Note: the PDK is modified. The flow below ran on IHP SG13G2 with a modified .lib file, in which the cells' delays, pin capacitances and power were randomly rescaled. The results are therefore not those of the original IHP SG13G2. The other PDK files (.lef, .gds, wire RC) are unchanged.

## src/rtl/jtframe_mixer_pkg.sv

```systemverilog
// Shared definitions for the time-multiplexed audio mixers.
package jtframe_mixer_pkg;

  // Mixer sequencer states. The encoding is fixed so other mixers can share it.
  typedef enum logic [1:0] {
    StIdle = 2'd0,
    StMac  = 2'd1,
    StOut  = 2'd2
  } mix_state_e;

  // Gains are 4.4 fixed point: four fractional bits are dropped after the sum.
  localparam int unsigned GAIN_FRAC = 4;

  // Accumulator width holding CH products of (wi x 8) bits without overflow.
  function automatic int unsigned acc_width(input int unsigned wi, input int unsigned ch);
    return wi + 8 + $clog2(ch);
  endfunction

endpackage

```

## src/rtl/jtframe_sat.sv

```systemverilog
// Signed saturation from WIN bits down to WOUT bits with a clip indicator.
module jtframe_sat #(
  parameter int unsigned WIN  = 24,
  parameter int unsigned WOUT = 16
) (
  input  logic [WIN-1:0]  i_val,
  output logic [WOUT-1:0] o_val,
  output logic            o_clip
);

  if (WIN > WOUT) begin : g_sat
    // In range only when all bits above the output sign bit copy the sign.
    logic [WIN-WOUT:0] w_top;
    logic              w_in_range;

    assign w_top      = i_val[WIN-1:WOUT-1];
    assign w_in_range = (&w_top) || !(|w_top);
    assign o_clip     = !w_in_range;
    assign o_val      = w_in_range   ? i_val[WOUT-1:0]                 :
                        i_val[WIN-1] ? {1'b1, {(WOUT-1){1'b0}}}        :
                                       {1'b0, {(WOUT-1){1'b1}}};
  end else begin : g_pass
    // Output is at least as wide as the input: sign-extend, never clips.
    logic signed [WIN-1:0] w_sval;

    assign w_sval = i_val;
    assign o_clip = 1'b0;
    assign o_val  = WOUT'(w_sval);
  end

endmodule

```

## src/rtl/jtframe_mixer_seq.sv

```systemverilog
// Time-multiplexed CH-channel audio mixer: one shared multiplier, one channel per cycle,
// saturated registered output with a sample strobe and a retriggerable peak-hold flag.
module jtframe_mixer_seq
  import jtframe_mixer_pkg::*;
#(
  parameter int unsigned CH        = 4,
  parameter int unsigned WI        = 16,
  parameter int unsigned WO        = 16,
  parameter int unsigned PEAK_HOLD = 1024
) (
  input  logic             clk,
  input  logic             rst,
  input  logic             cen,
  input  logic [CH*WI-1:0] ch,
  input  logic [CH*8-1:0]  gain,
  input  logic [CH-1:0]    mute,
  output logic [WO-1:0]    mixed,
  output logic             sample,
  output logic             peak,
  output logic             busy
);

  localparam int unsigned PRW = WI + 8;
  localparam int unsigned AW  = acc_width(WI, CH);
  localparam int unsigned IW  = $clog2(CH);
  localparam int unsigned LSH = (WO > WI) ? WO - WI : 0;
  localparam int unsigned RSH = (WI > WO) ? WI - WO : 0;
  localparam int unsigned SW  = AW + LSH;
  localparam int unsigned PW  = $clog2(PEAK_HOLD + 1);

  mix_state_e r_state, w_state_next;

  logic [CH*WI-1:0]      r_ch;
  logic [CH*8-1:0]       r_gain;
  logic [CH-1:0]         r_mute;
  logic [IW-1:0]         r_idx;
  logic signed [AW-1:0]  r_acc;
  logic [WO-1:0]         r_mixed;
  logic                  r_sample;
  logic [PW-1:0]         r_peak_cnt;

  logic                  w_load;
  logic                  w_step;
  logic                  w_out;
  logic signed [WI-1:0]  w_ch_sel;
  logic signed [7:0]     w_gain_sel;
  logic signed [PRW-1:0] w_prod;
  logic signed [AW-1:0]  w_shr;
  logic signed [SW-1:0]  w_ext;
  logic signed [SW-1:0]  w_aligned;
  logic [WO-1:0]         w_sat;
  logic                  w_clip;

  // State register; reset abandons any mix in flight.
  always_ff @(posedge clk) begin
    if (rst) r_state <= StIdle;
    else     r_state <= w_state_next;
  end

  // Next-state logic and the per-state datapath strobes.
  always_comb begin
    w_state_next = r_state;
    w_load       = 1'b0;
    w_step       = 1'b0;
    w_out        = 1'b0;
    unique case (r_state)
      StIdle: begin
        if (cen) begin
          w_load       = 1'b1;
          w_state_next = StMac;
        end
      end
      StMac: begin
        w_step = 1'b1;
        if (r_idx == IW'(CH - 1)) w_state_next = StOut;
      end
      StOut: begin
        w_out        = 1'b1;
        w_state_next = StIdle;
      end
      default: w_state_next = StIdle;
    endcase
  end

  // Shared multiplier works on the shadow copies, so live inputs may change mid-mix.
  assign w_ch_sel   = r_ch[r_idx*WI +: WI];
  assign w_gain_sel = r_gain[r_idx*8 +: 8];
  assign w_prod     = r_mute[r_idx] ? '0 : PRW'(w_ch_sel) * PRW'(w_gain_sel);

  // Drop the gain fraction, then align the input scale to the output scale.
  assign w_shr     = r_acc >>> GAIN_FRAC;
  assign w_ext     = SW'(w_shr);
  assign w_aligned = (w_ext <<< LSH) >>> RSH;

  jtframe_sat #(
    .WIN  (SW),
    .WOUT (WO)
  ) u_sat (
    .i_val  (w_aligned),
    .o_val  (w_sat),
    .o_clip (w_clip)
  );

  // Shadow latch, multiply-accumulate, output register and peak-hold counter.
  always_ff @(posedge clk) begin
    if (rst) begin
      r_ch       <= '0;
      r_gain     <= '0;
      r_mute     <= '0;
      r_idx      <= '0;
      r_acc      <= '0;
      r_mixed    <= '0;
      r_sample   <= 1'b0;
      r_peak_cnt <= '0;
    end else begin
      r_sample <= 1'b0;
      if (w_load) begin
        r_ch   <= ch;
        r_gain <= gain;
        r_mute <= mute;
        r_idx  <= '0;
        r_acc  <= '0;
      end
      if (w_step) begin
        r_acc <= r_acc + AW'(w_prod);
        r_idx <= r_idx + 1'b1;
      end
      if (w_out) begin
        r_mixed  <= w_sat;
        r_sample <= 1'b1;
        // Counter only moves on output samples: reload on a clip, else count down.
        if (w_clip)                 r_peak_cnt <= PW'(PEAK_HOLD);
        else if (r_peak_cnt != '0)  r_peak_cnt <= r_peak_cnt - 1'b1;
      end
    end
  end

  assign mixed  = r_mixed;
  assign sample = r_sample;
  assign peak   = (r_peak_cnt != '0);
  assign busy   = (r_state != StIdle);

endmodule
```

## config.mk

```make
export PLATFORM = ihp-sg13g2
export DESIGN_NAME = jtframe_mixer_seq
export DESIGN_NICKNAME = d
export VERILOG_FILES = /design/src/rtl/jtframe_mixer_pkg.sv /design/src/rtl/jtframe_sat.sv /design/src/rtl/jtframe_mixer_seq.sv
export SDC_FILE = /design/constraint.sdc
export NUM_CORES = 1
export LEC_CHECK = 0
export BUFFER_PORTS_ARGS = -buffer_cell sg13g2_buf_2
export CAP_MARGIN = 40
export CORE_MARGIN = 20
export CORE_UTILIZATION = 40
export CTS_CLUSTER_SIZE = 7
export DETAILED_ROUTE_END_ITERATION = 12
export GPL_ROUTABILITY_DRIVEN = 0
export HOLD_SLACK_MARGIN = 0.02
export LIB_FILES = /design/modified/sg13g2_stdcell_typ_1p20V_25C.lib
export PLACE_DENSITY_LB_ADDON = 0.1
export SLEW_MARGIN = 20
export SYNTH_ARGS = -nofsm -noshare
export SYNTH_HDL_FRONTEND = slang
export SYNTH_SLANG_ARGS = --single-unit
```

## constraint.sdc

```tcl
create_clock -name clk -period 7.96 [get_ports clk]
set_input_delay 1.592 -clock clk [delete_from_list [all_inputs] [get_ports clk]]
set_output_delay 1.592 -clock clk [all_outputs]
set_load 0.01 [all_outputs]
```

## ihp-sg13g2_excerpts/config.mk

```make
# Some lines of ihp-sg13g2/config.mk
# The design's config.mk overrides what is set with ?=.
export DONT_USE_CELLS += \
sg13g2_lgcp_1 \
sg13g2_sighold \
sg13g2_slgcp_1 \
sg13g2_dfrbp_2
export IO_PLACER_V ?= Metal2
export IO_PLACER_H ?= Metal3
export MIN_ROUTING_LAYER    ?= Metal2
export MAX_ROUTING_LAYER    ?= Metal5
```

## ihp-sg13g2_excerpts/tech.lef

```lef
# Some lines of ihp-sg13g2/lef/sg13g2_tech.lef
LAYER Metal2
  TYPE ROUTING ;
  DIRECTION VERTICAL ;
  PITCH 0.48 ;
  WIDTH 0.20 ;
END Metal2
LAYER Metal3
  TYPE ROUTING ;
  DIRECTION HORIZONTAL ;
  PITCH 0.42 ;
  WIDTH 0.20 ;
END Metal3
LAYER Metal4
  TYPE ROUTING ;
  DIRECTION VERTICAL ;
  PITCH 0.48 ;
  WIDTH 0.20 ;
END Metal4
LAYER Metal5
  TYPE ROUTING ;
  DIRECTION HORIZONTAL ;
  PITCH 0.42 ;
  WIDTH 0.20 ;
END Metal5
# Some lines of ihp-sg13g2/lef/sg13g2_stdcell.lef
SITE CoreSite
  CLASS CORE ;
  SIZE 0.48 BY 3.78 ;
END CoreSite
```

## ihp-sg13g2_excerpts/setRC.tcl

```tcl
# Some lines of ihp-sg13g2/setRC.tcl
# Resistance in kohm and capacitance in pF, per um of wire. Final timing uses extracted values instead.
set_layer_rc -layer Metal2 -resistance 2.53519E-03 -capacitance 1.69121E-04
set_layer_rc -layer Metal3 -resistance 1.54329E-03 -capacitance 1.82832E-04
set_layer_rc -layer Metal4 -resistance 6.31424E-04 -capacitance 1.66454E-04
set_layer_rc -layer Metal5 -resistance 6.84051E-04 -capacitance 8.57431E-05
set_wire_rc -signal -resistance 2.07259E-03 -capacitance 1.73072E-04
set_wire_rc -clock -resistance 2.48603E-03 -capacitance 1.44812E-04
```

## ihp-sg13g2_excerpts/modified/cells.lib

```liberty
/* Modified .lib (not the original IHP SG13G2 values) */
/* An excerpt, not the whole library; the values are the modified ones that the flow read. It holds,
   for a selection of cell families, the type with the most total area after synthesis of run 1.
   Some cells of the worst setup path after layout of run 1 are included. Some of that path's arcs
   have their delay table, with only the index points near the path's slews and loads. Where several
   tables fit an arc's edges, the slowest sets its delay; tables that set no delay on this path are
   left out. Further tables are examples, with their first few index points only. Everything else is
   left out. */
/* /design/modified/sg13g2_stdcell_typ_1p20V_25C.lib (modified) */
library (sg13g2_stdcell_typ_1p20V_25C) {
  delay_model : table_lookup;
  capacitive_load_unit (1,pf);
  leakage_power_unit : "1pW";
  time_unit : "1ns";
  voltage_unit : "1V";
  nom_voltage : 1.2;
  power_lut_template (POWER_7x7ds1) {
    variable_1 : input_transition_time;
    variable_2 : total_output_net_capacitance;
  }
  lu_table_template (TIMING_DELAY_7x7ds1) {
    variable_1 : input_net_transition;
    variable_2 : total_output_net_capacitance;
  }
  power_lut_template (passive_POWER_7x1ds1) {
    variable_1 : input_transition_time;
  }
  cell (sg13g2_a21oi_1) {
    area : 9.072;
    cell_leakage_power : 184.308;
    pin (Y) {
      direction : "output";
      function : "!((A1*A2)+B1)";
      max_capacitance : 0.3;
    }
    pin (A1) {
      direction : "input";
      capacitance : 0.00280295;
    }
    pin (A2) {
      direction : "input";
      capacitance : 0.00283603;
    }
    pin (B1) {
      direction : "input";
      capacitance : 0.00267681;
    }
  }
  cell (sg13g2_a21oi_2) {
    area : 14.5152;
    pin (Y) {
      direction : "output";
      function : "!((A1*A2)+B1)";
      max_capacitance : 0.6;
      timing () {
        related_pin : "A2";
        timing_sense : negative_unate;
        timing_type : combinational;
        cell_rise (TIMING_DELAY_7x7ds1) {
          index_1 ("0.0186, 0.0966");
          index_2 ("0.001, 0.0468, 0.078");
          values ( \
            "0.0305972, 0.111434, 0.165632", \
            "0.0471292, 0.131314, 0.185588" \
          );
        }
      }
    }
    pin (A1) {
      direction : "input";
      capacitance : 0.00540613;
    }
    pin (A2) {
      direction : "input";
      capacitance : 0.00565466;
    }
    pin (B1) {
      direction : "input";
      capacitance : 0.0052453;
    }
  }
  cell (sg13g2_and2_1) {
    area : 9.072;
    cell_leakage_power : 143.114;
    pin (X) {
      direction : "output";
      function : "(A*B)";
      max_capacitance : 0.3;
    }
    pin (A) {
      direction : "input";
      capacitance : 0.00205947;
    }
    pin (B) {
      direction : "input";
      capacitance : 0.00205426;
    }
  }
  cell (sg13g2_and4_1) {
    area : 14.5152;
    pin (X) {
      direction : "output";
      function : "(A*B*C*D)";
      max_capacitance : 0.3;
      timing () {
        related_pin : "D";
        timing_sense : positive_unate;
        timing_type : combinational;
        cell_fall (TIMING_DELAY_7x7ds1) {
          index_1 ("0.0186, 0.0966");
          index_2 ("0.001, 0.0234");
          values ( \
            "0.0664514, 0.119038", \
            "0.101577, 0.154596" \
          );
        }
      }
    }
    pin (A) {
      direction : "input";
      capacitance : 0.00191951;
    }
    pin (B) {
      direction : "input";
      capacitance : 0.00202159;
    }
    pin (C) {
      direction : "input";
      capacitance : 0.00201786;
    }
    pin (D) {
      direction : "input";
      capacitance : 0.00202431;
    }
  }
  cell (sg13g2_buf_1) {
    area : 7.2576;
    cell_leakage_power : 112.523;
    pin (X) {
      direction : "output";
      function : "A";
      max_capacitance : 0.3;
      timing () {
        related_pin : "A";
        timing_sense : positive_unate;
        timing_type : combinational;
        cell_rise (TIMING_DELAY_7x7ds1) {
          index_1 ("0.0186, 0.0966, 0.174, 0.3294, 0.6408, 1.263");
          index_2 ("0.001, 0.0234, 0.039, 0.0648, 0.108, 0.18");
          values ( \
            "0.0497009, 0.115315, 0.158891, 0.230819, 0.350969, 0.551218", \
            "0.0829743, 0.149228, 0.192875, 0.26469, 0.385024, 0.585176", \
            "0.103788, 0.170779, 0.214343, 0.286279, 0.406452, 0.606907", \
            "0.132908, 0.202704, 0.246186, 0.317797, 0.437829, 0.63809", \
            "0.172056, 0.249008, 0.292117, 0.363637, 0.483223, 0.683356", \
            "0.224761, 0.315172, 0.358203, 0.429152, 0.5489, 0.747993" \
          );
        }
      }
    }
    pin (A) {
      direction : "input";
      capacitance : 0.00203705;
    }
  }
  cell (sg13g2_dfrbpq_1) {
    area : 48.9888;
    cell_leakage_power : 816.826;
    pin (Q) {
      direction : "output";
      function : "IQ";
      max_capacitance : 0.3;
      timing () {
        related_pin : "CLK";
        timing_sense : non_unate;
        timing_type : rising_edge;
        cell_rise (TIMING_DELAY_7x7ds1) {
          index_1 ("0.0186, 0.0966");
          index_2 ("0.0234, 0.039, 0.0648, 0.108");
          values ( \
            "0.201616, 0.241034, 0.306435, 0.415218", \
            "0.236329, 0.275852, 0.340928, 0.449783" \
          );
        }
      }
    }
    pin (CLK) {
      direction : "input";
      capacitance : 0.00204956;
      internal_power () {
        rise_power (passive_POWER_7x1ds1) {
          index_1 ("0.0186, 0.0966");
          values ( \
            "0.0110468, 0.0106605" \
          );
        }
      }
    }
    pin (D) {
      direction : "input";
      capacitance : 0.00105052;
    }
    pin (RESET_B) {
      direction : "input";
      capacitance : 0.00376413;
    }
    ff (IQ,IQN) {
      clear : "RESET_B'";
      clocked_on : "CLK";
      next_state : "D";
    }
  }
  cell (sg13g2_inv_1) {
    area : 5.4432;
    cell_leakage_power : 84.4243;
    pin (Y) {
      direction : "output";
      function : "!(A)";
      max_capacitance : 0.3;
      timing () {
        related_pin : "A";
        timing_sense : negative_unate;
        timing_type : combinational;
        cell_rise (TIMING_DELAY_7x7ds1) {
          index_1 ("0.0186, 0.0966, 0.174");
          index_2 ("0.001, 0.0234, 0.039");
          values ( \
            "0.0154235, 0.0636727, 0.0961028", \
            "0.0298751, 0.0955342, 0.129256", \
            "0.0370945, 0.120773, 0.158428" \
          );
        }
      }
    }
    pin (A) {
      direction : "input";
      capacitance : 0.00232263;
    }
  }
  cell (sg13g2_mux4_1) {
    area : 38.1024;
    cell_leakage_power : 664.914;
    pin (X) {
      direction : "output";
      function : "(A0*(!S0*!S1))+(A1*(S0*!S1))+(A2*(!S0*S1))+(A3*(S0*S1))";
      max_capacitance : 0.3;
      timing () {
        related_pin : "S0";
        timing_sense : positive_unate;
        timing_type : combinational;
        when : "(!A2 * A3 * S1)";
        cell_rise (TIMING_DELAY_7x7ds1) {
          index_1 ("0.174, 0.3294, 0.6408");
          index_2 ("0.001, 0.0234, 0.039");
          values ( \
            "0.108787, 0.156649, 0.182907", \
            "0.133935, 0.184098, 0.210538", \
            "0.170695, 0.22536, 0.252517" \
          );
        }
      }
    }
    pin (A0) {
      direction : "input";
      capacitance : 0.0028937;
    }
    pin (A1) {
      direction : "input";
      capacitance : 0.00287013;
    }
    pin (A2) {
      direction : "input";
      capacitance : 0.00289229;
    }
    pin (A3) {
      direction : "input";
      capacitance : 0.00295652;
    }
    pin (S0) {
      direction : "input";
      capacitance : 0.00857873;
    }
    pin (S1) {
      direction : "input";
      capacitance : 0.00521877;
    }
  }
  cell (sg13g2_nand2_1) {
    area : 7.2576;
    cell_leakage_power : 117.806;
    pin (Y) {
      direction : "output";
      function : "!(A*B)";
      max_capacitance : 0.3;
      internal_power () {
        related_pin : "B";
        rise_power (POWER_7x7ds1) {
          index_1 ("0.0186, 0.0966");
          index_2 ("0.001, 0.0234, 0.039");
          values ( \
            "0.00234014, 0.00251714, 0.00248753", \
            "0.00215713, 0.00235383, 0.00236007" \
          );
        }
      }
    }
    pin (A) {
      direction : "input";
      capacitance : 0.00256848;
    }
    pin (B) {
      direction : "input";
      capacitance : 0.00265053;
    }
  }
  cell (sg13g2_nand3_1) {
    area : 9.072;
    pin (Y) {
      direction : "output";
      function : "!(A*B*C)";
      max_capacitance : 0.3;
      timing () {
        related_pin : "A";
        timing_sense : negative_unate;
        timing_type : combinational;
        cell_rise (TIMING_DELAY_7x7ds1) {
          index_1 ("0.0966, 0.174");
          index_2 ("0.001, 0.0234, 0.039");
          values ( \
            "0.0552095, 0.148252, 0.198237", \
            "0.0683676, 0.186506, 0.24225" \
          );
        }
      }
    }
    pin (A) {
      direction : "input";
      capacitance : 0.002563;
    }
    pin (B) {
      direction : "input";
      capacitance : 0.00267845;
    }
    pin (C) {
      direction : "input";
      capacitance : 0.00265146;
    }
  }
  cell (sg13g2_nor2_1) {
    area : 7.2576;
    cell_leakage_power : 85.4112;
    pin (Y) {
      direction : "output";
      function : "!(A+B)";
      max_capacitance : 0.3;
      timing () {
        related_pin : "A";
        timing_sense : negative_unate;
        timing_type : combinational;
        cell_rise (TIMING_DELAY_7x7ds1) {
          index_1 ("0.0186, 0.0966, 0.174");
          index_2 ("0.001, 0.0234, 0.039");
          values ( \
            "0.0255882, 0.105479, 0.160245", \
            "0.0400225, 0.124464, 0.179414", \
            "0.0478655, 0.14103, 0.19668" \
          );
        }
      }
    }
    pin (A) {
      direction : "input";
      capacitance : 0.00288865;
    }
    pin (B) {
      direction : "input";
      capacitance : 0.00277311;
    }
  }
  cell (sg13g2_o21ai_1) {
    area : 9.072;
    cell_leakage_power : 273.542;
    pin (Y) {
      direction : "output";
      function : "!((A1+A2)*B1)";
      max_capacitance : 0.3;
      timing () {
        related_pin : "A2";
        timing_sense : negative_unate;
        timing_type : combinational;
        cell_fall (TIMING_DELAY_7x7ds1) {
          index_1 ("0.0186, 0.0966, 0.174");
          index_2 ("0.001, 0.0234, 0.039");
          values ( \
            "0.0377495, 0.128326, 0.189946", \
            "0.060063, 0.161991, 0.224407", \
            "0.0722604, 0.189746, 0.25512" \
          );
        }
      }
    }
    pin (A1) {
      direction : "input";
      capacitance : 0.00370871;
    }
    pin (A2) {
      direction : "input";
      capacitance : 0.00367466;
    }
    pin (B1) {
      direction : "input";
      capacitance : 0.00353059;
    }
  }
  cell (sg13g2_or3_1) {
    area : 12.7008;
    cell_leakage_power : 193.858;
    pin (X) {
      direction : "output";
      function : "(A+B+C)";
      max_capacitance : 0.3;
      timing () {
        related_pin : "B";
        timing_sense : positive_unate;
        timing_type : combinational;
        cell_fall (TIMING_DELAY_7x7ds1) {
          index_1 ("0.0966, 0.174");
          index_2 ("0.001, 0.0234");
          values ( \
            "0.175025, 0.25931", \
            "0.198429, 0.284487" \
          );
        }
      }
    }
    pin (A) {
      direction : "input";
      capacitance : 0.00186785;
    }
    pin (B) {
      direction : "input";
      capacitance : 0.00181989;
    }
    pin (C) {
      direction : "input";
      capacitance : 0.00173022;
    }
  }
  cell (sg13g2_tiehi) {
    area : 7.2576;
    cell_leakage_power : 70.8406;
    pin (L_HI) {
      direction : "output";
      function : "1";
    }
  }
  cell (sg13g2_xnor2_1) {
    area : 14.5152;
    cell_leakage_power : 245.406;
    pin (Y) {
      direction : "output";
      function : "!(A^B)";
      max_capacitance : 0.3;
      timing () {
        related_pin : "B";
        timing_sense : non_unate;
        timing_type : combinational;
        cell_rise (TIMING_DELAY_7x7ds1) {
          index_1 ("0.0186, 0.0966");
          index_2 ("0.001, 0.0234");
          values ( \
            "0.0292268, 0.11173", \
            "0.0467722, 0.134058" \
          );
        }
      }
      internal_power () {
        related_pin : "B";
        rise_power (POWER_7x7ds1) {
          index_1 ("0.0186, 0.0966");
          index_2 ("0.001, 0.0234, 0.039");
          values ( \
            "0.00898877, 0.00895141, 0.00874748", \
            "0.00860774, 0.00878589, 0.0087426" \
          );
        }
      }
    }
    pin (A) {
      direction : "input";
      capacitance : 0.00567801;
    }
    pin (B) {
      direction : "input";
      capacitance : 0.00513919;
    }
  }
}
```

Results with the modified .lib:
# [Word level (Yosys, flattened, before mapping)]
# Cells that the tools add are included.
[word_totals] wordCells=51 in_bits=103 ff_bits=158
[op_classes] eq_ne=6 reduce_logical=10 mux=19 magnitude_cmp=1 add_sub_neg=3 mul=1 n_shift=2
[ops] operator="$shiftx 64x7->16" count=1
[ops] operator="$mux 26" count=2
[ops] operator="$mux 16" count=2
[ops] operator="$shiftx 32x6->8" count=1
[ops] operator="$add 26x24->26" count=1
[ops] operator="$mul 16x8->24" count=1
[ops] operator="$mux 24" count=1
[ops] operator="$mux 11" count=2
[ops] operator="$reduce_bool 11->1" count=1
[ops] operator="$sub 11x1->11 const B" count=1
[ops] operator="$mux 2" count=4
[ops] operator="$reduce_and 7->1" count=1
[ops] operator="$reduce_or 7->1" count=1
[ops] operator="$mux 1" count=6
[ops] operator="$ne 2x2->1 const B" count=3
[ops] operator="$eq 2x2->1 const B" count=2
[ops] operator="$pmux 2 s2" count=1
[ops] operator="$reduce_and 2->1" count=2
[ops] operator="$reduce_bool 2->1" count=2
[ops] operator="$lt 2x3->1 const B" count=1
[ops] operator="$add 2x1->2 const B" count=1
[ops] operator="$bmux 1 s2" count=1
[ops] operator="$eq 2x1->1 const B" count=1
[ops] operator="$logic_not 2->1" count=1
[ops] operator="2 further kinds" count=2

# [Logic depth before layout (Yosys ltp)]
# Gate-level depths: netlist of run 1.
[depth] word_depth=5 depth_mapped=41

# [By module]
# From an unflattened synthesis of run 1, not the netlist that was laid out.
[hier_totals] cells_unflattened=2206 hier_area_um2=28543.9
[modules_own_cells] module="jtframe_mixer_seq" instances=1 area_each_um2=28155.6 cells_per_inst=2176
[modules_own_cells] module="jtframe_sat" instances=1 area_each_um2=388.3 cells_per_inst=30

# [Worst setup path after synthesis of run 1]
# No wires, ideal clock.
[synth_timing] kind="register to register" start="register r_idx[0]" end="register r_acc[25]" stages_incl_launch_ff=41 t_arrival_ps=3847 path_slack_ps=4006 path_buffers=12 setup_time_ps=107 cell_sequence="dfrbpq_1 > buf_16 > buf_16 > mux4_1 > buf_8 > nand4_1 > a21oi_2 > xnor2_1 > nand3_1 > buf_4 > and3_2 > buf_4 > o21ai_1 > and3_1 > or4_1 > nand3_1 > buf_4 > xnor2_1 > (+5 left out) > buf_4 > or4_1 > and4_1 > buf_8 > o21ai_1 > nand3_1 > buf_4 > nand4_1 > nand4_1 > or3_1 > buf_8 > a21o_1 > a21o_1 > buf_4 > nand2_2 > mux2_1 > or3_1 > a21oi_2"
[synth_between] elab_chain_cells=5 elab_cells_between_ends=8 classes_between="add/sub: 1; mul: 1; shift: 2; mux: 4"
[synth_lines] item="start, declared" line="jtframe_mixer_seq.sv:36" rtl="logic [IW-1:0] r_idx;"
[synth_lines] item="start signal, assigned" line="jtframe_mixer_seq.sv:126" rtl="r_idx <= r_idx + 1'b1;"
[synth_lines] item="$shiftx 64x7->16 (tied with other cells)" line="jtframe_mixer_seq.sv:86" rtl="assign w_ch_sel = r_ch[r_idx*WI +: WI];"
[synth_lines] item="$mul 16x8->24 or $mux 1 (tied branches)" line="jtframe_mixer_seq.sv:88" rtl="assign w_prod = r_mute[r_idx] ? '0 : PRW'(w_ch_sel) * PRW'(w_gain_sel);"
[synth_lines] item="$mux 24 *" line="jtframe_mixer_seq.sv:88"
[synth_lines] item="$add 26x24->26 *" line="jtframe_mixer_seq.sv:125" rtl="r_acc <= r_acc + AW'(w_prod);"
[synth_lines] item="$mux 26 *" line="jtframe_mixer_seq.sv:124" rtl="if (w_step) begin"
[synth_lines] item="end signal, assigned" line="jtframe_mixer_seq.sv:125"
[synth_lines] item="end, declared" line="jtframe_mixer_seq.sv:37" rtl="logic signed [AW-1:0] r_acc;"
# Every way passes the cells marked *; elsewhere a longest branch is shown, timed or not. The select of a mux whose other input is x is not followed.
# A chain may end at the register's enable or synchronous reset.

# [Final worst setup path of run 1]
# Same ends and word-level chain as after synthesis.

# [Cells and area after synthesis of run 1, for the excerpt's cell types]
[synth_cell_usage] cell="dfrbpq_1" count=158 area_um2=7740.2
[synth_cell_usage] cell="nand2_1" count=399 area_um2=2895.8
[synth_cell_usage] cell="xnor2_1" count=149 area_um2=2162.8
[synth_cell_usage] cell="a21oi_1" count=230 area_um2=2086.6
[synth_cell_usage] cell="nor2_1" count=202 area_um2=1466.0
[synth_cell_usage] cell="o21ai_1" count=162 area_um2=1469.7
[synth_cell_usage] cell="buf_1" count=141 area_um2=1023.3
[synth_cell_usage] cell="mux4_1" count=26 area_um2=990.7
[synth_cell_usage] cell="and2_1" count=49 area_um2=444.5
[synth_cell_usage] cell="nand3_1" count=48 area_um2=435.5
[synth_cell_usage] cell="inv_1" count=54 area_um2=293.9
[synth_cell_usage] cell="or3_1" count=11 area_um2=139.7
[synth_cell_usage] cell="a21oi_2" count=6 area_um2=87.1
[synth_cell_usage] cell="and4_1" count=5 area_um2=72.6
[synth_cell_usage] cell="tiehi" count=1 area_um2=7.3
[synth_cell_usage] cell="other types (23)" count=513 area_um2=6493.2
[synth_cell_usage] cell="total" count=2154 area_um2=27808.8

# [Cell delays on the worst setup path of the routed design of run 1]
# Extracted parasitics: loads include the wires, and delays are computed at the effective capacitance, not at the whole load.
[layout_launch] kind="register to register" launch_clk_at_ns=0.3553
[layout_arcs] cell="dfrbpq_1" arc="CLK -> Q" edge_in_out="rise -> rise" wire_delay_in_ns=0.0000 input_transition_ns=0.0231 fanout=8 output_load_pF=0.0589 arc_delay_ns=0.2928 t_out_ns=0.6481
[layout_arcs] cell="buf_1" arc="A -> X" edge_in_out="rise -> rise" wire_delay_in_ns=0.0008 input_transition_ns=0.2208 fanout=7 output_load_pF=0.0808 arc_delay_ns=0.3388 t_out_ns=0.9877
[layout_arcs] cell="buf_1" arc="A -> X" edge_in_out="rise -> rise" wire_delay_in_ns=0.0023 input_transition_ns=0.3321 fanout=6 output_load_pF=0.0768 arc_delay_ns=0.3506 t_out_ns=1.3406
[layout_arcs] cell="mux4_1" arc="S0 -> X" edge_in_out="rise -> rise" wire_delay_in_ns=0.0020 input_transition_ns=0.3165 fanout=3 output_load_pF=0.0113 arc_delay_ns=0.1548 t_out_ns=1.4974
[layout_arcs] cell="buf_1" arc="A -> X" edge_in_out="rise -> rise" wire_delay_in_ns=0.0001 input_transition_ns=0.0409 fanout=7 output_load_pF=0.0334 arc_delay_ns=0.1526 t_out_ns=1.6500
[layout_arcs] cell="buf_1" arc="A -> X" edge_in_out="rise -> rise" wire_delay_in_ns=0.0007 input_transition_ns=0.1417 fanout=6 output_load_pF=0.0263 arc_delay_ns=0.1697 t_out_ns=1.8205
[layout_arcs] cell="and2_1" arc="A -> X" edge_in_out="rise -> rise" wire_delay_in_ns=0.0001 input_transition_ns=0.1138 fanout=6 output_load_pF=0.0222 arc_delay_ns=0.1487 t_out_ns=1.9693
[layout_arcs] cell="a22oi_1" arc="B2 -> Y" edge_in_out="rise -> fall" wire_delay_in_ns=0.0003 input_transition_ns=0.0888 fanout=1 output_load_pF=0.0058 arc_delay_ns=0.0484 t_out_ns=2.0180
[layout_arcs] cell="xnor2_1" arc="B -> Y" edge_in_out="fall -> rise" wire_delay_in_ns=0.0000 input_transition_ns=0.0416 fanout=3 output_load_pF=0.0117 arc_delay_ns=0.0745 t_out_ns=2.0926
[layout_arcs] cell="nand3_1" arc="B -> Y" edge_in_out="rise -> fall" wire_delay_in_ns=0.0001 input_transition_ns=0.0774 fanout=5 output_load_pF=0.0198 arc_delay_ns=0.2145 t_out_ns=2.3072
[layout_arcs] cell="and3_2" arc="C -> X" edge_in_out="fall -> fall" wire_delay_in_ns=0.0002 input_transition_ns=0.2084 fanout=3 output_load_pF=0.0119 arc_delay_ns=0.1583 t_out_ns=2.4657
[layout_arcs] cell="o21ai_1" arc="A2 -> Y" edge_in_out="fall -> rise" wire_delay_in_ns=0.0001 input_transition_ns=0.0346 fanout=2 output_load_pF=0.0067 arc_delay_ns=0.1005 t_out_ns=2.5663
[layout_arcs] cell="(+9 left out)"
[layout_arcs] cell="and4_1" arc="D -> X" edge_in_out="fall -> fall" wire_delay_in_ns=0.0000 input_transition_ns=0.0464 fanout=3 output_load_pF=0.0125 arc_delay_ns=0.1060 t_out_ns=4.0912
[layout_arcs] cell="o21ai_1" arc="A1 -> Y" edge_in_out="fall -> rise" wire_delay_in_ns=0.0001 input_transition_ns=0.0449 fanout=2 output_load_pF=0.0087 arc_delay_ns=0.1253 t_out_ns=4.2165
[layout_arcs] cell="nand3_1" arc="B -> Y" edge_in_out="rise -> fall" wire_delay_in_ns=0.0001 input_transition_ns=0.1210 fanout=4 output_load_pF=0.0161 arc_delay_ns=0.2066 t_out_ns=4.4232
[layout_arcs] cell="nand4_1" arc="D -> Y" edge_in_out="fall -> rise" wire_delay_in_ns=0.0004 input_transition_ns=0.1800 fanout=1 output_load_pF=0.0059 arc_delay_ns=0.1223 t_out_ns=4.5459
[layout_arcs] cell="nand4_1" arc="C -> Y" edge_in_out="rise -> fall" wire_delay_in_ns=0.0001 input_transition_ns=0.0866 fanout=1 output_load_pF=0.0045 arc_delay_ns=0.1459 t_out_ns=4.6918
[layout_arcs] cell="or3_1" arc="B -> X" edge_in_out="fall -> fall" wire_delay_in_ns=0.0000 input_transition_ns=0.1025 fanout=4 output_load_pF=0.0200 arc_delay_ns=0.2482 t_out_ns=4.9401
[layout_arcs] cell="nand3_1" arc="A -> Y" edge_in_out="fall -> rise" wire_delay_in_ns=0.0004 input_transition_ns=0.0984 fanout=1 output_load_pF=0.0055 arc_delay_ns=0.0742 t_out_ns=5.0147
[layout_arcs] cell="o21ai_1" arc="A2 -> Y" edge_in_out="rise -> fall" wire_delay_in_ns=0.0000 input_transition_ns=0.0635 fanout=3 output_load_pF=0.0141 arc_delay_ns=0.1074 t_out_ns=5.1221
[layout_arcs] cell="nand2_2" arc="B -> Y" edge_in_out="fall -> rise" wire_delay_in_ns=0.0002 input_transition_ns=0.0944 fanout=2 output_load_pF=0.0130 arc_delay_ns=0.0786 t_out_ns=5.2008
[layout_arcs] cell="mux2_1" arc="S -> X" edge_in_out="rise -> fall" wire_delay_in_ns=0.0002 input_transition_ns=0.0576 fanout=2 output_load_pF=0.0099 arc_delay_ns=0.1053 t_out_ns=5.3063
[layout_arcs] cell="or3_1" arc="C -> X" edge_in_out="fall -> fall" wire_delay_in_ns=0.0001 input_transition_ns=0.0315 fanout=1 output_load_pF=0.0071 arc_delay_ns=0.1542 t_out_ns=5.4606
[layout_arcs] cell="a21oi_2" arc="A2 -> Y" edge_in_out="fall -> rise" wire_delay_in_ns=0.0001 input_transition_ns=0.0518 fanout=1 output_load_pF=0.0015 arc_delay_ns=0.0385 t_out_ns=5.4992
[layout_path_end] t_arrival_ns=5.4992 t_required_ns=8.2183 path_slack_ns=2.7191

Results with the modified .lib:
==> results of run 1 <==
==> sequential cells by signal, summed over array words and instances, names as in the netlist <==
| signal | cells |
|---|---|
| mixed | 16 |
| r_peak_cnt | 11 |
| r_idx | 2 |
| r_ch | 64 |
| r_gain | 32 |
| r_mute | 4 |
| r_acc | 26 |
| r_state | 2 |
| sample | 1 |
==> critical path, delay by kind of cell, from the launching register on <==
kind,cells,cell delay [ns]
and+or+nand+nor,18,2.80
buffers and inverters,4,1.01
muxes,2,0.26
DFF,1,0.29
xor gates and xnor gates,2,0.19
AOI/OAI and AO/OA,6,0.58
==> layout make-up <==
class | count | area, um^2
fill | 4406 | 38700
multi-input combinational | 1700 | 17100
sequential | 158 | 7740
timing repair buffer | 275 | 2220
clock buffer | 51 | 1520
tie | 158 | 1150
inverter | 55 | 301
==> per-stage QoR <==
stage | area (um^2) | worst slack [ns] | std cells | total power [W] | utilization [%]
final | 30100 | 2.72 | 2397 | 0.00242 | 43.7
after global routing | 30100 | 2.28 | 2397 | 0.00253 | 43.7
after floorplan | 29000 | 4.01 | 2311 | 0.00154 | -
after detailed placement | 28500 | 2.77 | 2346 | 0.00163 | 41.5
after global placement | 28500 | 2.95 | 2346 | 0.00162 | 41.5
after CTS | 30100 | 2.79 | 2397 | 0.00244 | 43.7
==> cells in the mapped netlist (26+ instances only) <==
master	instances
nor3_1	36
nor2_1	202
buf_8	29
o21ai_1	162
buf_1	141
mux4_1	26
inv_1	54
nor2b_1	35
xnor2_1	149
buf_2	31
nand2_1	399
dfrbpq_1	158
buf_4	37
a21o_1	50
and2_1	49
nand2b_1	39
a22oi_1	61
a21oi_1	230
xor2_1	66
nand3_1	48
==> how the worst max path moves through the flow <==
stage / endpoint / slack [ns] / cells after the start
after floorplan: r_acc[25]$_SDFFE_PP0P_ / 4.01 / 40
after global placement: r_acc[25]$_SDFFE_PP0P_ / 2.95 / 33
after detailed placement: r_acc[25]$_SDFFE_PP0P_ / 2.77 / 33
after CTS: r_acc[25]$_SDFFE_PP0P_ / 2.79 / 33
after global routing: r_acc[25]$_SDFFE_PP0P_ / 2.28 / 33
final: r_acc[25]$_SDFFE_PP0P_ / 2.72 / 32
==> per-layer routing <==
layer,GRT usage [%],wire length (um),share of wire [%],vias up
Metal5,0,5,0.0086,-
Metal4,0.138,1240,2.1,2
Metal1,-,-,-,7653
Metal2,19.9,30600,53,6342
Metal3,13.5,26300,45,199
==> report_power, final <==
part | internal [W] | total, W | switching, W
combinational | 0.000198 | 0.000479 | 0.000281
clock | 0.000567 | 0.000803 | 0.000233
sequential | 0.00112 | 0.00114 | 0.0000176
total | 0.00189 | 0.00242 | 0.000531
==> cell families (layout without fill, tap and decap cells) <==
| logic type | Yosys count | count (layout) | synth area share, % |
|---|---|---|---|
| DFF | 158 | 158 | 27.8 |
| AOI/OAI and AO/OA | 529 | 529 | 18.8 |
| xor gates and xnor gates | 215 | 215 | 11.2 |
| muxes | 44 | 44 | 4.74 |
| other | 1 | 158 | 0.0261 |
| and+or+nand+nor | 912 | 912 | 26.9 |
| buffers and inverters | 295 | 381 | 10.5 |
==> run metrics, run 1 <==
run status complete, but fails checks; failing checks max-fanout violations; First DRT Iteration DRCs 597; max-fanout violation count 1; core area 0.0687 mm^2; post-synth cell types 38; vias per inst 5.92; worst hold path class reg2reg; pwr dens 80.5 mW/mm^2; worst-margin pin slew 0.436 ns; final WL 58200 um; # IOs 122; fin crit share 65.8%; Final min period 5.24 ns; critical path type reg2reg; Rel. slew slack 82.6%; HP Start mixed[9]$_SDFFE_PP0P_; WP data required 8.22 ns; worst-skew pair later-pin latency between 0.3 and 0.4 ns; Avg Cell Area, Syn 12.9 um^2; post-synth top area share 27.8%; #FFs+latches synth between 150 and 200; Tapcells 0; Post-route DRC 0; MaxCap Viol Count 0; wire length per cell around 24 um; Die Ht 304 um; clk sink count 158; Critical Path Most Common Cell nand3_1; Main synth FF type dfrbpq_1; Startpoint Class flop; CTS resizes 0; reg2reg start r_idx[0]$_SDFFE_PP0P_; commonest non-fill, non-tap cell in the layout nand2_1; CTS H-tree lvls 5; Clock Tree Buf Depth 3; biggest area consumer among synthesized cells dfrbpq_1; Hold WS ~0.23 ns; CP max stage delay roughly 0.35 ns; reg2reg setup slack between 2 and 3 ns; Critical Path Fanout Max 8; die area 0.0922 mm^2; layout cell share with drive strength beyond 1 8.34%; largest net degree at the start of global routing 17; final count of hold timing violations 0; Rows 69; total grt overflow 0; RR Endpoint r_acc[25]$_SDFFE_PP0P_; CTS tree built; Die X 304 um; RSZ-0062 raised after global routing no; CTS root buf buf_8; starting density of the core 40.5%; Max Clock Skew 0.00950 ns; Post-Syn Instances 2154; global-route wire length before repair 92700 um; setup TNS 0 ns; # diodes 0; gr usage total 8.24%; total CTS buffers 49; most frequent cells in the layout 399 x nand2_1, 230 x a21oi_1, 202 x nor2_1; VDD IR max between 0.001 and 0.0015 V; achievable frequency 0.191 GHz; top cells by area, synth dfrbpq_1 28%, nand2_1 10%, xnor2_1 7.8%; final setup fails 0; initial antenna violation count 0; port buffer count 121; Pleak between 3000 and 4000 nW; vias in the first global route 14.7k; 1st-pass router iterations 4; crit path DAT 5.50 ns; critical path endpoint category flop; dpl hpwl 48300 um; Min-Delay Path Depth 2; # hold bufs at CTS 0; Setup crit start r_idx[0]$_SDFFE_PP0P_; Syn. warnings 1; Syn-to-layout area delta 8.12%; postcts setup bufs 0; Reg clk slew, reported paths 0.03 ns; Reg2Reg Depth 32; post-route ant nets 0; sequential area share after synthesis 27.8%; CP max-delay cell buf_1; cell area after synthesis 0.0278 mm^2; Slew Limit Fails 0; vias 14.2k; Final nets 2500; Min-Delay Endpoint mixed[9]$_SDFFE_PP0P_
Power figures use the tool's default switching activity.
==> run 2, diff against run 1 <==
Settings changed: ABC_AREA from default to 1.
Clock period 7.96 ns to 4.2 ns, I/O delays scaled along.
Results with the modified .lib:
==> run 2 against run 1 <==
Compared with the run above:
- the run still ends with max-fanout violations unresolved
- sequential share of layout area increased by 1.4 points
- synthesized cell count decreased by 4.8%
- final cell count decreased by 0.92%
- wire length decreased by 11%
- die area decreased by 7.8%
==> run metrics, run 2 <==
run status complete, but fails checks (unchanged); failing checks max-fanout violations (unchanged); multi-input gate area in the final layout 0.0152 mm^2 (was 0.0171 mm^2); vias per inst 5.33 (was 5.92); Final nets 2478 (was 2500); Rel. slew slack 81.8% (was 82.6%); Setup crit start r_idx[0]$_SDFFE_PP0P_ (unchanged); HP Start r_ch[7]$_SDFFE_PP0P_ (was mixed[9]$_SDFFE_PP0P_); critical path endpoint category flop (unchanged); postcts setup bufs 0 (unchanged); dpl hpwl 43400 um (was 48300 um); Rows 65 (was 69); post-route ant nets 0 (unchanged); biggest area consumer among synthesized cells dfrbpq_1 (unchanged); total grt overflow 0 (unchanged); Tapcells 0 (unchanged); Slew Limit Fails 0 (unchanged); reg2reg start r_idx[0]$_SDFFE_PP0P_ (unchanged); RSZ-0062 raised after global routing no (unchanged); global-route wire length before repair 83000 um (was 92700 um); Syn-to-layout area delta 12.6% (was 8.12%); Final Cell Area 0.0285 mm^2 (was 0.0301 mm^2); CTS H-tree lvls 5 (unchanged); max-fanout violation count 1 (unchanged); VDD IR max 0.00242 V (was 0.00139 V); Die Ht 292 um (was 304 um); wire length per cell 21.7 um (was 24.3 um); Max Clock Skew 0.0283 ns (was 0.00950 ns); # hold bufs at CTS 0 (unchanged); Buf/Inv on CP 7 (was 4); most frequent cells in the layout 653 x nor2_1, 235 x nor3_1, 169 x inv_1, 169 x nor2b_1 (was 399 x nand2_1, 230 x a21oi_1, 202 x nor2_1); CTS tree built (unchanged); most frequent cell after synthesis nor2_1 (was nand2_1); crit-path leading delay family simple AND/OR/NAND/NOR gates (unchanged); Syn. warnings 1 (unchanged); clk sink count 158 (unchanged); MaxCap Viol Count 0 (unchanged); vias in the first global route 13.3k (was 14.7k); largest reg by FF count r_ch (unchanged); Largest regs r_ch (64), r_gain (32), r_acc (26) (unchanged); initial antenna violation count 0 (unchanged); Non-Filler Instances 2375 (was 2397); CTS resizes 0 (unchanged); critical path type reg2reg (unchanged); setup TNS 0 ns (unchanged); fin crit share 71.5% (was 65.8%); Commonest cells post-synth 653 x nor2_1, 235 x nor3_1, 169 x inv_1, 169 x nor2b_1, 158 x dfrbpq_1 (was 399 x nand2_1, 230 x a21oi_1, 202 x nor2_1); #FFs+latches synth 158 (unchanged); Sequential cell area 0.00774 mm^2 (unchanged); Main synth FF type dfrbpq_1 (unchanged); sequential area share after synthesis 30.6% (was 27.8%); Die X 292 um (was 304 um); Reg clk slew, reported paths 0.02 ns (was 0.03 ns); vias 12.7k (was 14.2k); Critical Path Fanout Max 8 (unchanged); post-synth cell types 33 (was 38); layout cell share with drive strength beyond 1 13.3% (was 8.34%); CP max stage delay 0.25 ns (was 0.35 ns); starting density of the core 41.0% (was 40.5%); worst-margin pin slew 0.455 ns (was 0.436 ns); placement-stage cell area 0.0270 mm^2 (was 0.0285 mm^2); post-synth top area share 30.6% (was 27.8%); First DRT Iteration DRCs 469 (was 597); Total Power 0.00690 W (was 0.00242 W); Critical Path Most Common Cell nor2_1 (was nand3_1); Post-Syn Instances 2051 (was 2154); Post-route DRC 0 (unchanged); Fill cells 3912 (was 4406); worst hold path class reg2reg (unchanged); worst-skew pair later-pin latency 0.39 ns (was 0.36 ns); Startpoint Class flop (unchanged); crit path DAT 3.27 ns (was 5.50 ns); WP data required 4.47 ns (was 8.22 ns); Placed Cells 2324 (was 2346); largest net degree at the start of global routing 17 (unchanged); final count of hold timing violations 0 (unchanged); CTS root buf buf_8 (unchanged); achievable frequency 0.333 GHz (was 0.191 GHz); Clock Tree Buf Depth 3 (unchanged); Final min period 3.00 ns (was 5.24 ns); final setup fails 0 (unchanged); max reg flops 64 (unchanged); cell area after synthesis 0.0253 mm^2 (was 0.0278 mm^2); 1st-pass router iterations 4 (unchanged); # diodes 0 (unchanged); Pleak 2650 nW (was 3130 nW); CP max-delay cell buf_1 (unchanged); die area 0.0850 mm^2 (was 0.0922 mm^2); commonest non-fill, non-tap cell in the layout nor2_1 (was nand2_1); final WL 51500 um (was 58200 um); total CTS buffers 49 (unchanged); Avg Cell Area, Syn 12.3 um^2 (was 12.9 um^2); Setup WS post-layout 1.20 ns (was 2.72 ns); top cells by area, synth dfrbpq_1 31%, nor2_1 19%, xnor2_1 8.9% (was dfrbpq_1 28%, nand2_1 10%, xnor2_1 7.8%); core area 0.0617 mm^2 (was 0.0687 mm^2); port buffer count 121 (unchanged); gr usage total 8.13% (was 8.24%); # IOs 122 (unchanged); pwr dens 242 mW/mm^2 (was 80.5 mW/mm^2); worst slack, placed 1.19 ns (was 2.77 ns)
==> run 2: metrics by stage <==
| step | utilization [%] | hold WS (ns) |
|---|---|---|
| 2_1_floorplan | - | 0.225 |
| 3_3_place_gp | 43.7 | 0.234 |
| 3_5_place_dp | 43.7 | 0.236 |
| 4_1_cts | 46.2 | 0.242 |
| 5_1_grt | 46.2 | 0.251 |
| 6_report | 46.2 | 0.241 |
==> run 2: power breakdown <==
| group | internal (W) | total (W) | switching (W) |
|---|---|---|---|
| registers | 0.00222 | 0.00228 | 0.0000639 |
| logic | 0.00145 | 0.00310 | 0.00164 |
| clock network | 0.00108 | 0.00153 | 0.000449 |
| total | 0.00475 | 0.00690 | 0.00216 |
==> run 2: final timing paths <==
path	slack, ns	to	depth (start not counted)
setup reg to reg	1.20	r_acc[24]$_SDFFE_PP0P_	41
hold reg to reg	0.24	r_ch[7]$_SDFFE_PP0P_	2
setup / recovery	1.20	r_acc[24]$_SDFFE_PP0P_	41
hold / removal	0.24	r_ch[7]$_SDFFE_PP0P_	2
==> run 2: worst min-delay path, delay by kind of cell, from the launching register on <==
family        cells  cell delay, ns
simple gates      2            0.06
flops             1            0.16
==> run 2: cell families (layout without fill, tap and decap cells) <==
family	after synthesis	count (layout)	synth area share, %
AOI/OAI and AO/OA	169	169	6.68
xor gates and xnor gates	211	211	12.1
DFF	158	158	30.6
and+or+nand+nor	1218	1218	41.2
other	1	158	0.0287
buffers and inverters	294	461	9.39
==> run 2: per-layer routing <==
layer | vias up | track usage (%) | wire length, um
Metal5 | - | 0 | 15
Metal2 | 5475 | 19.4 | 27800
Metal4 | 4 | 0.0303 | 410
Metal3 | 93 | 13.7 | 23300
Metal1 | 7098 | - | -
==> run 2: area by class of cell <==
class	instances	share of cell area [%]
clock buffers	51	5.33
tie cells	158	4.02
flip-flops and latches	158	27.2
repair buffers	229	6.60
inverters	181	3.58
multi-input cells	1598	53.3
==> run 3, diff against run 2 <==
Settings changed: ABC_AREA 1 to 0.
Clock period 4.2 ns to 2.69 ns, I/O delays scaled along.
Results with the modified .lib:
==> run 3 against run 2 <==
Compared with the run above:
- via count grew 28%
- design area up 24%
- the flow finishes with violations (max-fanout violations, negative setup slack)
- worst hold slack worse by 0.0035 ns
- largest power group is now registers
- global-route usage is 0.91 points higher
- final cell count increased by 28%
- combinational power shrank 44%
- clock power increased by 59%
- critical path type unchanged
- die area is 8.5% higher
- maximum frequency decreased by 24%
- first-iteration DRC count up 43%
==> run metrics, run 3 (synthesized netlist as in run 1, its figures left out) <==
RSZ-0062 raised after global routing yes (was no); max reg flops 64 (unchanged); Final Util 51.3% (was 46.2%); CP max-delay cell or4_1 (was buf_1); post-route ant nets 0 (unchanged); Tapcells 0 (unchanged); gr usage total 9.04% (was 8.13%); most frequent cells in the layout 702 x buf_1, 397 x nand2_1, 228 x a21oi_1 (was 653 x nor2_1, 235 x nor3_1, 169 x inv_1, 169 x nor2b_1); final setup fails 15 (was 0); Pleak 2770 nW (was 2650 nW); critical path endpoint category flop (unchanged); Metal3 WL 29300 um (was 23300 um); vias in the first global route 16.5k (was 13.3k); Min-Delay Path Depth 2 (unchanged); MaxCap Viol Count 0 (unchanged); sequential share of power 44.7% (was 33.0%); Total Power 0.00754 W (was 0.00690 W); vias per inst 5.37 (was 5.33); starting density of the core 40.5% (was 41.0%); CTS H-tree lvls 5 (unchanged); 1st-pass router iterations 5 (was 4); worst-margin pin slew 0.441 ns (was 0.455 ns); fin crit share 146% (was 71.5%); critical path type reg2reg (unchanged); Critical Path Fanout Max 6 (was 8); core area 0.0687 mm^2 (was 0.0617 mm^2); Slew Limit Fails 0 (unchanged); # IOs 122 (unchanged); total grt overflow 0 (unchanged); DRT Metal2 WL 32600 um (was 27800 um); CTS root buf buf_8 (unchanged); commonest non-fill, non-tap cell in the layout buf_1 (was nor2_1); failing checks max-fanout violations, negative setup slack (was max-fanout violations); run status complete, but fails checks (unchanged); sw frac 22.7% (was 31.2%); Startpoint Class flop (unchanged); worst slack, placed -1.29 ns (was 1.19 ns); Comb pwr share 22.9% (was 44.9%); layout cell share with drive strength beyond 1 9.87% (was 13.3%); Reg clk slew, reported paths 0.02 ns (about the same); vias 16.3k (was 12.7k); initial antenna violation count 0 (unchanged); Rel. slew slack 82.4% (was 81.8%); setup TNS -11.11 ns (was 0 ns); achievable frequency 0.254 GHz (was 0.333 GHz); largest net degree at the start of global routing 17 (unchanged); Reg2Reg Depth 35 (was 41); wire length per cell 21.0 um (was 21.7 um); worst-skew pair later-pin latency 0.37 ns (was 0.39 ns); Die X 304 um (was 292 um); Largest regs r_ch (64), r_gain (32), r_acc (26) (unchanged); dpl hpwl 53500 um (was 43400 um); Clk network pwr share 32.4% (was 22.1%); Max Clock Skew 0.0106 ns (was 0.0283 ns); # hold bufs at CTS 0 (unchanged); Int Power 0.00582 W (was 0.00475 W); max layer used Metal4 (was Metal5); crit path DAT 4.19 ns (was 3.27 ns); port buffer count 121 (unchanged); First DRT Iteration DRCs 669 (was 469); die area 0.0922 mm^2 (was 0.0850 mm^2); # diodes 0 (unchanged); Clock Tree Buf Depth 3 (unchanged); worst hold path class reg2reg (unchanged); Net Sw Power 0.00171 W (was 0.00216 W); Rows 69 (was 65); CTS tree built (unchanged); global-route wire length before repair 102000 um (was 83000 um); WP data required 2.95 ns (was 4.47 ns); Setup WS post-layout -1.25 ns (was 1.20 ns); clk sink count 158 (unchanged); final count of hold timing violations 0 (unchanged); max-fanout violation count 1 (unchanged); CP max stage delay 0.28 ns (was 0.25 ns); Final nets 3131 (was 2478); Syn-to-layout area delta 26.7% (was 12.6%); final WL 63800 um (was 51500 um); Post-route DRC 0 (unchanged); routed length on Metal4 1860 um (was 410 um); largest reg by FF count r_ch (unchanged); pwr dens 214 mW/mm^2 (was 242 mW/mm^2); VDD IR max 0.00522 V (was 0.00242 V); total CTS buffers 49 (unchanged); Die Ht 304 um (was 292 um); Critical Path Most Common Cell nand3_1 (was nor2_1); Final min period 3.94 ns (was 3.00 ns)
[run 3: power by group through the flow]
stage	Clock [W]	Sequential (W)	Combinational [W]
2_1_floorplan	0	0.00336	0.00120
6_report	0.00244	0.00337	0.00173
4_1_cts	0.00249	0.00337	0.00171
3_5_place_dp	0	0.00340	0.00168
5_1_grt	0.00260	0.00338	0.00192
3_3_place_gp	0	0.00340	0.00165
[run 3: final cells by class]
cell class,count,area [um^2]
repair buffers,906,7310
inverters,55,301
flip-flops and latches,158,7740
tie cells,158,1150
clock buffers,52,1530
multi-input cells,1700,17200
fillers,4261,33500
[run 3: metal layers]
metal | up-vias | track usage, %
Metal4 | 0 | 0.124
Metal3 | 250 | 15.3
Metal5 | - | 0
Metal2 | 7117 | 21.3
Metal1 | 8904 | -
[run 3: per-stage QoR]
stage | instances | instance area, um^2 | hold WS [ns]
final | 3029 | 35200 | 0.238
after global routing | 3029 | 35200 | 0.246
after CTS | 3021 | 35100 | 0.239
after detailed placement | 2950 | 33400 | 0.233
after global placement | 2950 | 33400 | 0.232
after floorplan | 2311 | 29000 | 0.221
[run 3: path summary, 6_finish.rpt]
path	startpoint	endpoint	slack (ns)
setup / recovery	r_idx[0]$_SDFFE_PP0P_	r_acc[25]$_SDFFE_PP0P_	-1.25
hold / removal	mixed[11]$_SDFFE_PP0P_	mixed[11]$_SDFFE_PP0P_	0.24
setup reg to reg	r_idx[0]$_SDFFE_PP0P_	r_acc[25]$_SDFFE_PP0P_	-1.25
hold reg to reg	mixed[11]$_SDFFE_PP0P_	mixed[11]$_SDFFE_PP0P_	0.24
[run 3: repair_timing]
item / CTS / global route
cloned: 0 / 0
gates resized for setup: 13 / 19
pin swaps: 29 / 35
setup endpoints to repair: 16 / 16
setup buffers: 19 / 9
[run 3: critical path, delay by kind of cell, from the launching register on]
family / cells / cell delay [ns]
mux: 3 / 0.35
simple gates: 15 / 1.71
flops: 1 / 0.22
xor+xnor: 1 / 0.08
buf+inv: 7 / 0.71
compound gates: 9 / 0.77
